File: src/rtl/mul_tree_pipe.sv
// Pipelined AND-array multiplier with a registered balanced adder tree.
// Optional signed mode: define MUL_TREE_PIPE_SIGNED_EN to add the in_signed port.
module mul_tree_pipe #(
    parameter int WIDTH_A = 8,
    parameter int WIDTH_B = 8,
    parameter int TAG_W   = 4
) (
    input  logic                       clk,
    input  logic                       rst_n,
`ifdef MUL_TREE_PIPE_SIGNED_EN
    input  logic                       in_signed,
`endif
    input  logic                       in_valid,
    output logic                       in_ready,
    input  logic [WIDTH_A-1:0]         in_a,
    input  logic [WIDTH_B-1:0]         in_b,
    input  logic [TAG_W-1:0]           in_tag,
    output logic                       out_valid,
    input  logic                       out_ready,
    output logic [WIDTH_A+WIDTH_B-1:0] out_product,
    output logic [TAG_W-1:0]           out_tag
);

    localparam int LEVELS = $clog2(WIDTH_B);
    localparam int PW     = WIDTH_A + WIDTH_B;
    localparam int HALF   = WIDTH_B / 2;

    logic               en;
    logic [WIDTH_A-1:0] s0_a;
    logic [WIDTH_B-1:0] s0_b;
    logic               vld [0:LEVELS];
    logic [TAG_W-1:0]   tg  [0:LEVELS];
    logic [PW-1:0]      rows [WIDTH_B];
    logic [PW-1:0]      lvl  [1:LEVELS][HALF];
`ifdef MUL_TREE_PIPE_SIGNED_EN
    logic               s0_sgn;
`endif

    assign out_valid   = vld[LEVELS];
    assign out_tag     = tg[LEVELS];
    assign out_product = lvl[LEVELS][0];

    // A stalled output freezes the whole pipe, so no skid buffer is needed.
    assign en       = !(out_valid && !out_ready);
    assign in_ready = en;

    always_ff @(posedge clk or negedge rst_n) begin
        if (!rst_n) begin
            s0_a <= '0;
            s0_b <= '0;
`ifdef MUL_TREE_PIPE_SIGNED_EN
            s0_sgn <= 1'b0;
`endif
            for (int k = 0; k <= LEVELS; k++) begin
                vld[k] <= 1'b0;
                tg[k]  <= '0;
            end
        end else if (en) begin
            s0_a   <= in_a;
            s0_b   <= in_b;
            vld[0] <= in_valid;
            tg[0]  <= in_tag;
`ifdef MUL_TREE_PIPE_SIGNED_EN
            s0_sgn <= in_signed;
`endif
            for (int k = 1; k <= LEVELS; k++) begin
                vld[k] <= vld[k-1];
                tg[k]  <= tg[k-1];
            end
        end
    end

    always_comb begin
        logic [PW-1:0] ext;
        ext = {{WIDTH_B{1'b0}}, s0_a};
`ifdef MUL_TREE_PIPE_SIGNED_EN
        if (s0_sgn)
            ext = {{WIDTH_B{s0_a[WIDTH_A-1]}}, s0_a};
`endif
        for (int j = 0; j < WIDTH_B; j++) begin
            rows[j] = s0_b[j] ? (ext << j) : '0;
`ifdef MUL_TREE_PIPE_SIGNED_EN
            // The multiplier MSB carries weight -2^(WIDTH_B-1) in two's complement.
            if (s0_sgn && (j == WIDTH_B - 1))
                rows[j] = -rows[j];
`endif
        end
    end

    always_ff @(posedge clk or negedge rst_n) begin
        if (!rst_n) begin
            for (int k = 1; k <= LEVELS; k++)
                for (int i = 0; i < HALF; i++)
                    lvl[k][i] <= '0;
        end else if (en) begin
            for (int i = 0; i < HALF; i++)
                lvl[1][i] <= rows[2*i] + rows[2*i+1];
            for (int k = 2; k <= LEVELS; k++)
                for (int i = 0; i < (WIDTH_B >> k); i++)
                    lvl[k][i] <= lvl[k-1][2*i] + lvl[k-1][2*i+1];
        end
    end

endmodule

File: config.mk
export PLATFORM = asap7
export DESIGN_NAME = mul_tree_pipe
export DESIGN_NICKNAME = d
export VERILOG_FILES = /design/src/rtl/mul_tree_pipe.sv
export SDC_FILE = /design/constraint.sdc
export NUM_CORES = 1
export LEC_CHECK = 0
export BUFFER_PORTS_ARGS = -buffer_cell BUFx4_ASAP7_75t_R
export CORE_MARGIN = 2
export CORE_UTILIZATION = 65
export CORNER = BC
export DETAILED_ROUTE_END_ITERATION = 10
export GPL_TIMING_DRIVEN = 0
export PLACE_DENSITY = 0.86
export SETUP_SLACK_MARGIN = 40.0
export SLEW_MARGIN = 20
export SYNTH_ARGS = -nofsm -noshare
export SYNTH_HDL_FRONTEND = slang
export SYNTH_SLANG_ARGS = --single-unit
File: constraint.sdc
# times in ps, capacitances in fF
create_clock -name clk -period 520 [get_ports clk]
set_input_delay 52 -clock clk [delete_from_list [all_inputs] [get_ports clk]]
set_output_delay 52 -clock clk [all_outputs]
set_load 0.5 [all_outputs]
# Yosys cells after proc, flatten, opt, wreduce, memory -nomap -nowiden
# Index checks and enable logic that the tools add are counted.
# totals
ff_bits,148
in_bits,24
out_inout_bits,22
word_cells,35
# classes
n_addsub,7
muxes,8
n_reduce_logical,3
# op_table
cell,n
16-bit adder,3
14-bit by 15-bit adder with 16-bit output,1
15-bit two-way mux,1
12-bit by 13-bit adder with 14-bit output,1
14-bit two-way mux,1
13-bit two-way mux,1
10-bit by 11-bit adder with 12-bit output,1
12-bit two-way mux,1
11-bit two-way mux,1
8-bit by 9-bit adder with 10-bit output,1
10-bit two-way mux,1
9-bit two-way mux,1
8-bit two-way mux,1
1-bit logical NOT,2
1-bit logical AND,1

# Logic depth before layout (Yosys ltp)
# Gate-level depths: netlist (run 1).
# depth
depth_word,3
mapped_depth,13

# Least setup slack after synthesis (run 1)
# OpenSTA, ideal clock, no wires.
# synth_timing
kind,reg2reg
from,register s0_b[1]
to,register lvl[184] in the netlist's numbering
arrival_ps,325.1
required_ps,504.6
slack_ps,179.6
stages_incl_launch_ff,14
period_less_slack_ps,340.4
path_cell_list,DFFASRHQNx1 BUFx2 NOR2x1 INVx1 OR3x1 FAx1 FAx1 OR4x1 OA21x2 OR2x2 AO21x1 OA211x2 OR3x1 OAI21x1
# synth_via
elab_chain_len,2
# synth_lines
element,line_no,source
from (decl),30,logic [WIDTH_B-1:0] s0_b;
from (signal assigned),60,s0_b <= in_b;
9-bit two-way mux,81,rows[j] = s0_b[j] ? (ext << j) : '0;
8-bit by 9-bit adder with 10-bit output,97,lvl[1][i] <= rows[2*i] + rows[2*i+1];
"to (signal, indexed assignment)",97,
"to (signal, indexed assignment)",100,lvl[k][i] <= lvl[k-1][2*i] + lvl[k-1][2*i+1];
to (decl),34,logic [PW-1:0] lvl [1:LEVELS][HALF];
# Every way passes these cells.
# A chain may end at the register's enable or synchronous reset.

# Worst setup path in the final report (run 1)
# Ends and elaborated chain as after synthesis.

==> results.cfg, run 1 <==
[route]
drtIter0Drc = 143
drtAntennaViolNets = 0
via_per_inst = 6.93
num_vias = 7593
first_pass_iters = 4
drc_errors = 0
wl_per_cell_um = 1.98
totalWireLength_um = 2170

[worst_setup_path]
startpoint_type = register
crit_required_ps = 564
r2r_start = s0_b[1]$_DFFE_PN0N_
crit_fanout = 10
path_class = register to register
crit_path_end_kind = register
critPathArrivalTime_ps = 413
r2r_cells = 13
reg2reg_setup_slack_ps = 151
r2r_end = lvl[184]$_DFFE_PN0N_

[hold_path]
hp-start = in_tag[3]
min_to = tg[15]$_DFFE_PN0N_
hold_path_class = primary input to register
whs_path_depth = 2

[global_routing]
grt_pass1_wl_um = 3470
grt_max_degree = 118
grtUsageTotal = 0.0889
grt_pass1_vias = 6917
grt_overflow_total = 0

[layout]
final_nets = 1022
diodes = 0
drive_above_1_share = 0.432
area_growth_pct = 15.7
utilization = 0.772

[synthesis]
synth_area_sq_um = 114
avgSynthCellArea_sq_um = 0.141
synth_warnings = 1
ys_ff_latch = 117
ys_top_cells_by_area = DFFASRHQNx1 39%, XNOR2x2 7.7%, NOR2x1 6.2%, AO21x1 5.9%, OA21x2 5.7%
ys_seq_area_frac = 0.389
yosysTopAreaCell = DFFASRHQNx1
synth_cell_types = 30
synth_top_area_frac = 0.389
syn_inst = 807

[pwr]
clockPowerShare = 0.172
vdd_drop_max_mv = 5.10
p_sw_mw = 0.838
cellLeakagePower_nw = 74.4
p_seq_frac = 0.285
p_per_area_mw_per_mm2 = 18100
comb_power_share = 0.543
switching_share = 0.351
p_int_mw = 1.55

[floorplan]
dieArea_sq_um = 297
initial_utilization = 0.667
rows = 48
coreArea_sq_um = 171
pin_count = 46
dieHeight_um = 17.2
die_x_um = 17.2

[clocking]
root_buffer = BUFx4
path_clk_slew_ps = 12
htree_levels = 4
cts_tree = built
max-clock-path-buffers = 2
cts_sinks = 117
cts_setup_buffers = 0
cts_buffers = 17
hold_buffers = 0
ctsResizeCount = 0
clock_latency_ps = 63

[timing]
setup_viol = 0
fin_crit_ps = 369
report.final.slew_viol_count = 0
slew_headroom = 0.140
rsz0062_at_grt = no
post-route-period-util = 0.710
final_hold_viol_count = 0
tns_ps = 0
setup_ws_ps = 151
timing.fmax_mhz = 2710
worst_slew_pin_slew_ps = 275
worst_clock_skew_ps = 6.21

[place]
hpwl_um = 1610
post-place-ws_ps = 157
gp_congestion = 0.558
io_buffers = 45

[flow_run]
maxCapViolations = 0

[run_status]
status = finished clean
==> logic make-up after synthesis <==
kind of cell / share of synthesized area
AO/OA/AOI/OAI: 0.184
XOR/XNOR: 0.117
adder cells (fa/ha/maj): 0.0520
buffers and inverters: 0.0677
flip-flops: 0.389
other: 0.000384
AND/OR/NAND/NOR: 0.189
==> how the worst max path moves through the flow <==
stage	from	end	slack, ps	cells past startpoint
after floorplan	s0_b[1]$_DFFE_PN0N_	lvl[184]$_DFFE_PN0N_	180	13
after global placement	s0_b[1]$_DFFE_PN0N_	lvl[184]$_DFFE_PN0N_	159	13
after detailed placement	s0_b[1]$_DFFE_PN0N_	lvl[184]$_DFFE_PN0N_	157	13
after CTS	s0_b[1]$_DFFE_PN0N_	lvl[184]$_DFFE_PN0N_	153	13
after global routing	s0_b[1]$_DFFE_PN0N_	lvl[184]$_DFFE_PN0N_	141	13
final	s0_b[1]$_DFFE_PN0N_	lvl[184]$_DFFE_PN0N_	151	13
==> worst max-delay path, cell delays in order, from the launching register on <==
cell and delay (ps):
DFFASRHQNx1 50, BUFx2 31, NOR2x1 19, INVx1 11, OR3x1 25, FAx1 28, FAx1 41, OR4x1 38
OA21x2 21, OR2x2 16, AO21x1 15, OA211x2 26, OR3x1 23, OAI21x1 6
==> cells in the mapped netlist (all sizes together) <==
library cell and instances:
OR3 23, DFFASRHQN 117, AOI21 22, NAND2 30
OAI21 13, INV 49, AOI211 4, XOR2 25
MAJ 28, FA 11, XNOR2 58, OAI22 4
OR2 48, AND3 1, OA221 1, OR4 16
OA22 1, AO31 1, OA33 3, NOR2 81
AND2 45, TIEHI 1, OA21 64, OA211 10
AO21 78, BUF 73
==> cell type report <==
type	count	area, sq um
fill	863	39.0
timing repair buffer	45	4.59
tap	96	2.80
tie	117	5.12
clock buffer	23	4.61
inverter	49	2.14
buffer	73	5.57
multi-input combinational	567	61.8
sequential	117	44.4
clock inverter	9	0.758
==> per-stage QoR <==
stage	std cells	hold slack (ps)	total power [mW]	cell area [sq um]
after floorplan	923	35.1	1.80	119
after global placement	1064	36.5	1.96	126
after detailed placement	1064	37.7	1.98	126
after CTS	1096	6.30	2.39	132
after global routing	1096	5.36	2.46	132
final	1096	7.41	2.39	132
==> placed cells by master, fill, tap and decap left out, types with 2 or more instances in the layout <==
cell         synthesis  routed
OR2x2               48      48
XNOR2x1              3       3
OR3x1               23      23
BUFx3                7       7
OAI21x1             13      13
NAND2x1             30      30
BUFx2               64      65
AO21x1              77      77
FAx1                11      11
XOR2x2              25      25
MAJx2               28      28
INVx4                0       3
AOI21x1             22      22
BUFx10               0      16
INVx1               49      49
BUFx4                0      46
INVx5                0       2
XNOR2x2             55      55
OAI22x1              4       4
AOI211x1             4       4
INVx3                0       4
DFFASRHQNx1        117     117
OA33x2               3       3
BUFx12               0       5
OA21x2              64      64
NOR2x1              81      81
OR4x1               16      16
OA211x2             10      10
TIEHIx1              1     117
BUFx6f               2       2
AND2x2              45      45
==> routing by layer <==
metal | GRT usage | part of all wire | wire, um | up-vias
M1 | - | - | - | 2842
M2 | 0.203 | 0.35 | 766 | 4242
M3 | 0.189 | 0.52 | 1130 | 454
M4 | 0.0201 | 0.10 | 221 | 51
M5 | 0.0173 | 0.022 | 47 | 2
M6 | 0 | 0 | 0 | 2
M7 | 0.00152 | 0.0014 | 3 | -
==> power groups by stage <==
stage / combinational, mW / sequential (mW) / clock [mW]
CTS: 1.30 / 0.681 / 0.412
floorplan: 1.14 / 0.666 / 0
finish: 1.30 / 0.682 / 0.411
detailed placement: 1.29 / 0.687 / 0
global placement: 1.28 / 0.683 / 0
global route: 1.35 / 0.692 / 0.425
==> registers in the layout (all words and copies together), names as in the netlist <==
| name | cells |
|---|---|
| out_product | 16 |
| out_valid | 1 |
| tg | 12 |
| vld | 3 |
| s0_a | 8 |
| out_tag | 4 |
| s0_b | 8 |
| lvl | 65 |
Note: power is estimated with default switching activity, not from simulation.
==> inputs of run 2 (changes only) <==
- CORE_UTILIZATION: 65 -> 56
- PLACE_DENSITY: 0.86 -> 0.79
- clock period: 520 -> 322 ps (I/O delays scaled with it)
==> run 2 against run 1 <==
Net effect: maximum frequency increased by 17%; critical path type unchanged; cell count increased by 8.9%; non-clock buffer count increased by 91; count of clock-buffer cells in the layout increased by 4; sequential share of layout area decreased by 2.1 points; flip-flop and latch count unchanged; clock power increased by 71%; global-route usage decreased by 0.53 points; setup slack got worse by 150 ps; highest routed layer is now M5.
==> results.cfg, run 2 (synthesis gave the netlist of run 1 again) <==
[run_status]
status = finished clean

[clocking]
clock_latency_ps = 62
cts_sinks = 117
htree_levels = 4
max-clock-path-buffers = 2
cts_buffers = 17
root_buffer = BUFx4
path_clk_slew_ps = 11
cts_tree = built

[pwr]
cellLeakagePower_nw = 82.4
p_per_area_mw_per_mm2 = 28400
comb_power_share = 0.551
fin_total_pwr_mw = 4.00
p_sw_mw = 1.36
p_int_mw = 2.64
p_seq_frac = 0.273
vdd_drop_max_mv = 7.84
switching_share = 0.340
clockPowerShare = 0.176

[worst_setup_path]
path_class = register to register
cp_slowest_cell = DFFASRHQNx1
cp_top_family = compound AO/OA/AOI/OAI gates
cp_num_buf_inv = 3
crit_fanout = 3
crit_chain = BUFx3 -> NOR2x2 -> INVx2 -> OR3x1 -> FAx1 -> FAx1 -> BUFx3 -> OA21x2 -> OA21x2 -> OA21x2 -> OA21x2 -> OA211x2 -> OR3x1 -> OAI21x1
critPathArrivalTime_ps = 362
cp_common_cell = OA21x2
max_stage_delay_ps = 42
crit_path_end_kind = register
startpoint_type = register
crit_required_ps = 367

[route]
m2_length_um = 822
wl_per_cell_um = 1.91
first_pass_iters = 4
wl_m4_um = 200
num_vias = 7935
drtAntennaViolNets = 0
totalWireLength_um = 2280
drtIter0Drc = 149
via_per_inst = 6.65
route.m3.wl_um = 1210
drc_errors = 0

[timing]
tns_ps = 0
setup_viol = 0
timing.fmax_mhz = 3160
final_hold_viol_count = 0
worst_slew_pin_slew_ps = 70.7
fin_crit_ps = 316
report.final.slew_viol_count = 0
rsz0062_at_grt = yes
setup_ws_ps = 5.82
worst_clock_skew_ps = 3.77
slew_headroom = 0.779
post-route-period-util = 0.982

[layout]
finalNonFillerCells = 1194
area_growth_pct = 23.5
largest_reg_flops = 65
drive_above_1_share = 0.483
final_nets = 1113
diodes = 0
mostFrequentLayoutCells = 117 x DFFASRHQNx1, 117 x TIEHIx1, 104 x BUFx2
largest-register = lvl

[global_routing]
grt_max_degree = 118
grt_pass1_wl_um = 3670
grt_pass1_vias = 7249
grtUsageTotal = 0.0836
grt_overflow_total = 0

[place]
gp_congestion = 0.548
io_buffers = 45
dp.cells = 1072
post-place-ws_ps = -20.1
hpwl_um = 1610

[floorplan]
dieArea_sq_um = 334
pin_count = 46
die_x_um = 18.3
coreArea_sq_um = 199
dieHeight_um = 18.3
initial_utilization = 0.571
rows = 52

[flow_run]
maxCapViolations = 0

[hold_path]
hold_path_class = primary input to async pin
[run 2: cell count changes in the layout (fill, tap and decap cells not counted)]
cell	change
BUFx6f	+6
BUFx3	+45
INVx4	-2
BUFx16f	+2
INVx5	-2
INVx1	-2
NOR2x2	+2
BUFx2	+39
NOR2x1	-2
INVx2	+1
BUFx12	+3
[run 2: layer usage]
| metal | vias up | GRT usage | share of wire |
|---|---|---|---|
| M1 | 3023 | - | - |
| M2 | 4459 | 0.185 | 0.36 |
| M3 | 412 | 0.181 | 0.53 |
| M4 | 41 | 0.0183 | 0.088 |
| M5 | 0 | 0.0188 | 0.020 |
| M6 | 0 | 0 | 0 |
| M7 | - | 0 | 0 |
[run 2: layout make-up]
cell class              instances  area [sq um]
plain buffers                  73          5.99
repair buffers                136          12.4
tie cells                     117          5.12
fillers                       994          58.7
clock inverters                 4         0.306
flip-flops and latches        117          44.4
clock buffers                  27          5.38
well taps                     104          3.03
multi-input cells             567          61.9
inverters                      49          2.19
[run 2: what timing repair did]
action,4_1_cts,5_1_grt
hold buffers,42,4
gates resized for setup,6,4
pin swaps,28,11
setup buffers,36,5
endpoints found under the setup margin,16,15
cloned,1,1
hold endpoints to repair,24,57
[run 2: metrics by stage]
stage               utilization  area (sq um)  hold slack, ps
finish                    0.706           141            3.30
global route              0.706           141           0.202
CTS                       0.698           139           0.513
detailed placement        0.637           127            36.3
global placement          0.637           127            36.1
floorplan                     -           119            15.3
[run 2: power groups by stage]
stage               clock network [mW]  logic (mW)  registers [mW]
floorplan                            0        1.85            1.08
finish                           0.704        2.20            1.09
CTS                              0.709        2.19            1.09
global route                     0.731        2.29            1.11
global placement                     0        2.08            1.11
detailed placement                   0        2.10            1.11
[run 2: worst register-to-register path: cells and delay by family, from the launching register on]
family	cells	stage delay [ps]
buffers and inverters	3	47
flip-flops	1	42
adder cells (fa/ha/maj)	2	57
AO/OA/AOI/OAI	6	98
AND/OR/NAND/NOR	3	56
[run 2: path summary, 6_finish.rpt]
path / startpoint / end / slack, ps / depth (start not counted)
worst max-delay path: s0_b[0]$_DFFE_PN0N_ / lvl[184]$_DFFE_PN0N_ / 6 / 14
worst min-delay path: rst_n / out_tag[1]$_DFFE_PN0N_ / 3 / 4
worst max register to register: s0_b[0]$_DFFE_PN0N_ / lvl[184]$_DFFE_PN0N_ / 6 / 14
worst min register to register: tg[9]$_DFFE_PN0N_ / tg[5]$_DFFE_PN0N_ / 36 / 1
max in group asynchronous: rst_n / tg[15]$_DFFE_PN0N_ / 227 / 6
min in group clk: out_ready / lvl[152]$_DFFE_PN0N_ / 6 / 4
==> inputs of run 3 (changes only) <==
- ABC_AREA: unset -> 1
- GPL_ROUTABILITY_DRIVEN: unset -> 0
==> run 3 against run 2 <==
Net effect: maximum frequency rose by 18%; critical endpoint is now in_ready; non-clock buffer count fell by 59; setup slack improved by 47 ps; largest power group unchanged; utilization fell by 1.9 points; wire length fell by 6.5%; flip-flop and latch count did not move; hold slack improved by 2.2 ps; synthesized cell count rose by 6.9%.
==> results.cfg, run 3 <==
[floorplan]
initial_utilization = 0.578
die_x_um = 18.4
pin_count = 46
dieArea_sq_um = 339
dieHeight_um = 18.4
coreArea_sq_um = 201
rows = 52

[place]
dp.cells = 1128
io_buffers = 45
hpwl_um = 1560

[synthesis]
ys_ff_latch = 117
ys_seq_area_frac = 0.382
synth.most_common_cell = DFFASRHQNx1
synth_flop_cell = DFFASRHQNx1
synth_cell_types = 36
syn_inst = 863
yosysTopAreaCell = DFFASRHQNx1
synth_warnings = 1
async_reset_ff_frac = 1.00
ys_top_cells_by_area = DFFASRHQNx1 38%, NOR2x1 7.9%, AO21x1 6.7%, AOI21x1 5.4%, NAND2x1 5.3%
avgSynthCellArea_sq_um = 0.135
synth_area_sq_um = 116
synth_commonest_cells = 117 x DFFASRHQNx1, 105 x NOR2x1, 104 x INVx1, 89 x AO21x1, 70 x NAND2x1
synth_top_area_frac = 0.382

[flow_run]
maxCapViolations = 0

[hold_path]
hold_path_class = primary input to async pin

[timing]
report.final.slew_viol_count = 0
fin_crit_ps = 269
timing.fmax_mhz = 3720
rsz0062_at_grt = yes
worst_slew_pin_slew_ps = 116
post-route-period-util = 0.835
slew_headroom = 0.639
tns_ps = 0
worst_clock_skew_ps = 6.55
final_hold_viol_count = 0
setup_viol = 0

[global_routing]
grt_max_degree = 118
grt_pass1_vias = 6918
grt_pass1_wl_um = 3450
grt_overflow_total = 0
grtUsageTotal = 0.0783

[route]
first_pass_iters = 5
wl_per_cell_um = 1.77
drtAntennaViolNets = 0
via_per_inst = 6.25
drc_errors = 0
num_vias = 7545
drtIter0Drc = 142
totalWireLength_um = 2130

[layout]
largest_reg_flops = 65
diodes = 0
final_nets = 1125
largest-register = lvl
mostFrequentLayoutCells = 117 x DFFASRHQNx1, 117 x TIEHIx1, 105 x NOR2x1
finalNonFillerCells = 1207
drive_above_1_share = 0.326
area_growth_pct = 18.8

[pwr]
p_sw_mw = 1.61
comb_power_share = 0.566
cellLeakagePower_nw = 73.6
p_int_mw = 2.34
clockPowerShare = 0.153
p_seq_frac = 0.280
switching_share = 0.408
p_per_area_mw_per_mm2 = 28600
vdd_drop_max_mv = 7.92

[clocking]
cts_buffers = 17
max-clock-path-buffers = 2
clock_latency_ps = 65
root_buffer = BUFx4
cts_tree = built
cts_sinks = 117
path_clk_slew_ps = 13
htree_levels = 4

[worst_setup_path]
crit_fanout = 10
crit_path_end_kind = output pin
cp_common_cell = BUFx3
critPathArrivalTime_ps = 237
crit_required_ps = 290
path_class = register to output pin
startpoint_type = register
max_stage_delay_ps = 44
crit_chain = NOR2x1 -> INVx2 -> BUFx3 -> BUFx3 -> BUFx4
cp_slowest_cell = DFFASRHQNx1

[run_status]
status = finished clean
==> run 3: cell count changes after synthesis, moves of 20 or more <==
cell / change
MAJx2: -25
BUFx2: -20
NOR2x1: +24
INVx1: +55
AOI21x1: +32
OR2x2: -42
OAI21x1: +37
OR3x1: -22
XNOR2x2: -35
OA21x2: -46
NAND2x1: +40
AND2x2: +24
==> run 3: through the flow <==
step | instance area (sq um) | worst slack (ps) | utilization | power (mW) | hold WS (ps)
final | 138 | 53.3 | 0.687 | 3.95 | 5.45
after global routing | 138 | 37.3 | 0.687 | 4.10 | 7.13
after CTS | 137 | 41.5 | 0.680 | 3.96 | 0.0466
after detailed placement | 129 | 43.8 | 0.641 | 3.34 | 35.7
after global placement | 129 | 47.5 | 0.641 | 3.32 | 35.7
after floorplan | 121 | 62.1 | - | 3.05 | 15.3
==> run 3: layout make-up <==
class | instances | area [sq um]
well taps | 104 | 3.03
tie cells | 117 | 5.12
multi-input cells | 572 | 61.3
flip-flops and latches | 117 | 44.4
plain buffers | 58 | 5.16
inverters | 115 | 5.29
fillers | 1047 | 62.9
repair buffers | 92 | 8.28
clock inverters | 15 | 2.10
clock buffers | 17 | 3.37
==> run 3: cell families after synthesis <==
logic type	share of synthesized area
simple gates	0.212
other cells	0.000377
buf+inv	0.0898
xor+xnor	0.0912
flops	0.382
fa+ha+maj	0.0227
compound gates	0.202
==> run 3: critical path: cells and delay by family, from the launching register on <==
kind / cells / cell delay (ps)
DFF: 1 / 44
and+or+nand+nor: 1 / 25
buffers and inverters: 4 / 96
==> run 3: worst paths after layout <==
| path | from | to | slack (ps) | cells after the start |
|---|---|---|---|---|
| max | out_valid$_DFFE_PN0N_ | in_ready | 53 | 5 |
| min in group clk | in_valid | vld[3]$_DFFE_PN0N_ | 9 | 4 |
| min reg2reg | tg[10]$_DFFE_PN0N_ | tg[6]$_DFFE_PN0N_ | 34 | 1 |
| max reg2reg | s0_b[1]$_DFFE_PN0N_ | lvl[185]$_DFFE_PN0N_ | 53 | 13 |
| max in group asynchronous | rst_n | tg[13]$_DFFE_PN0N_ | 222 | 4 |
| min | rst_n | vld[3]$_DFFE_PN0N_ | 5 | 3 |
==> run 3: layer usage <==
metal / global-route usage / vias to the layer above / wire [um]
M1: - / 2966 / -
M2: 0.180 / 4166 / 821
M3: 0.164 / 374 / 1100
M4: 0.0214 / 39 / 180
M5: 0.0135 / 0 / 29
M6: 0 / 0 / 0
M7: 0 / - / 0
==> run 3: what timing repair did <==
action / 4_1_cts / 5_1_grt
gates resized for setup: 0 / 2
hold buffers: 31 / 14
hold endpoints to repair: 21 / 60
setup buffers: 1 / 0
endpoints found under the setup margin: 1 / 8
gates cloned: 0 / 0
pin swaps: 0 / 0
==> run 3: power by group through the flow <==
stage	sequential [mW]	combinational (mW)	clock, mW
2_1_floorplan	1.10	1.96	0
3_3_place_gp	1.12	2.20	0
3_5_place_dp	1.12	2.22	0
4_1_cts	1.11	2.24	0.610
5_1_grt	1.12	2.34	0.631
6_report	1.11	2.24	0.605
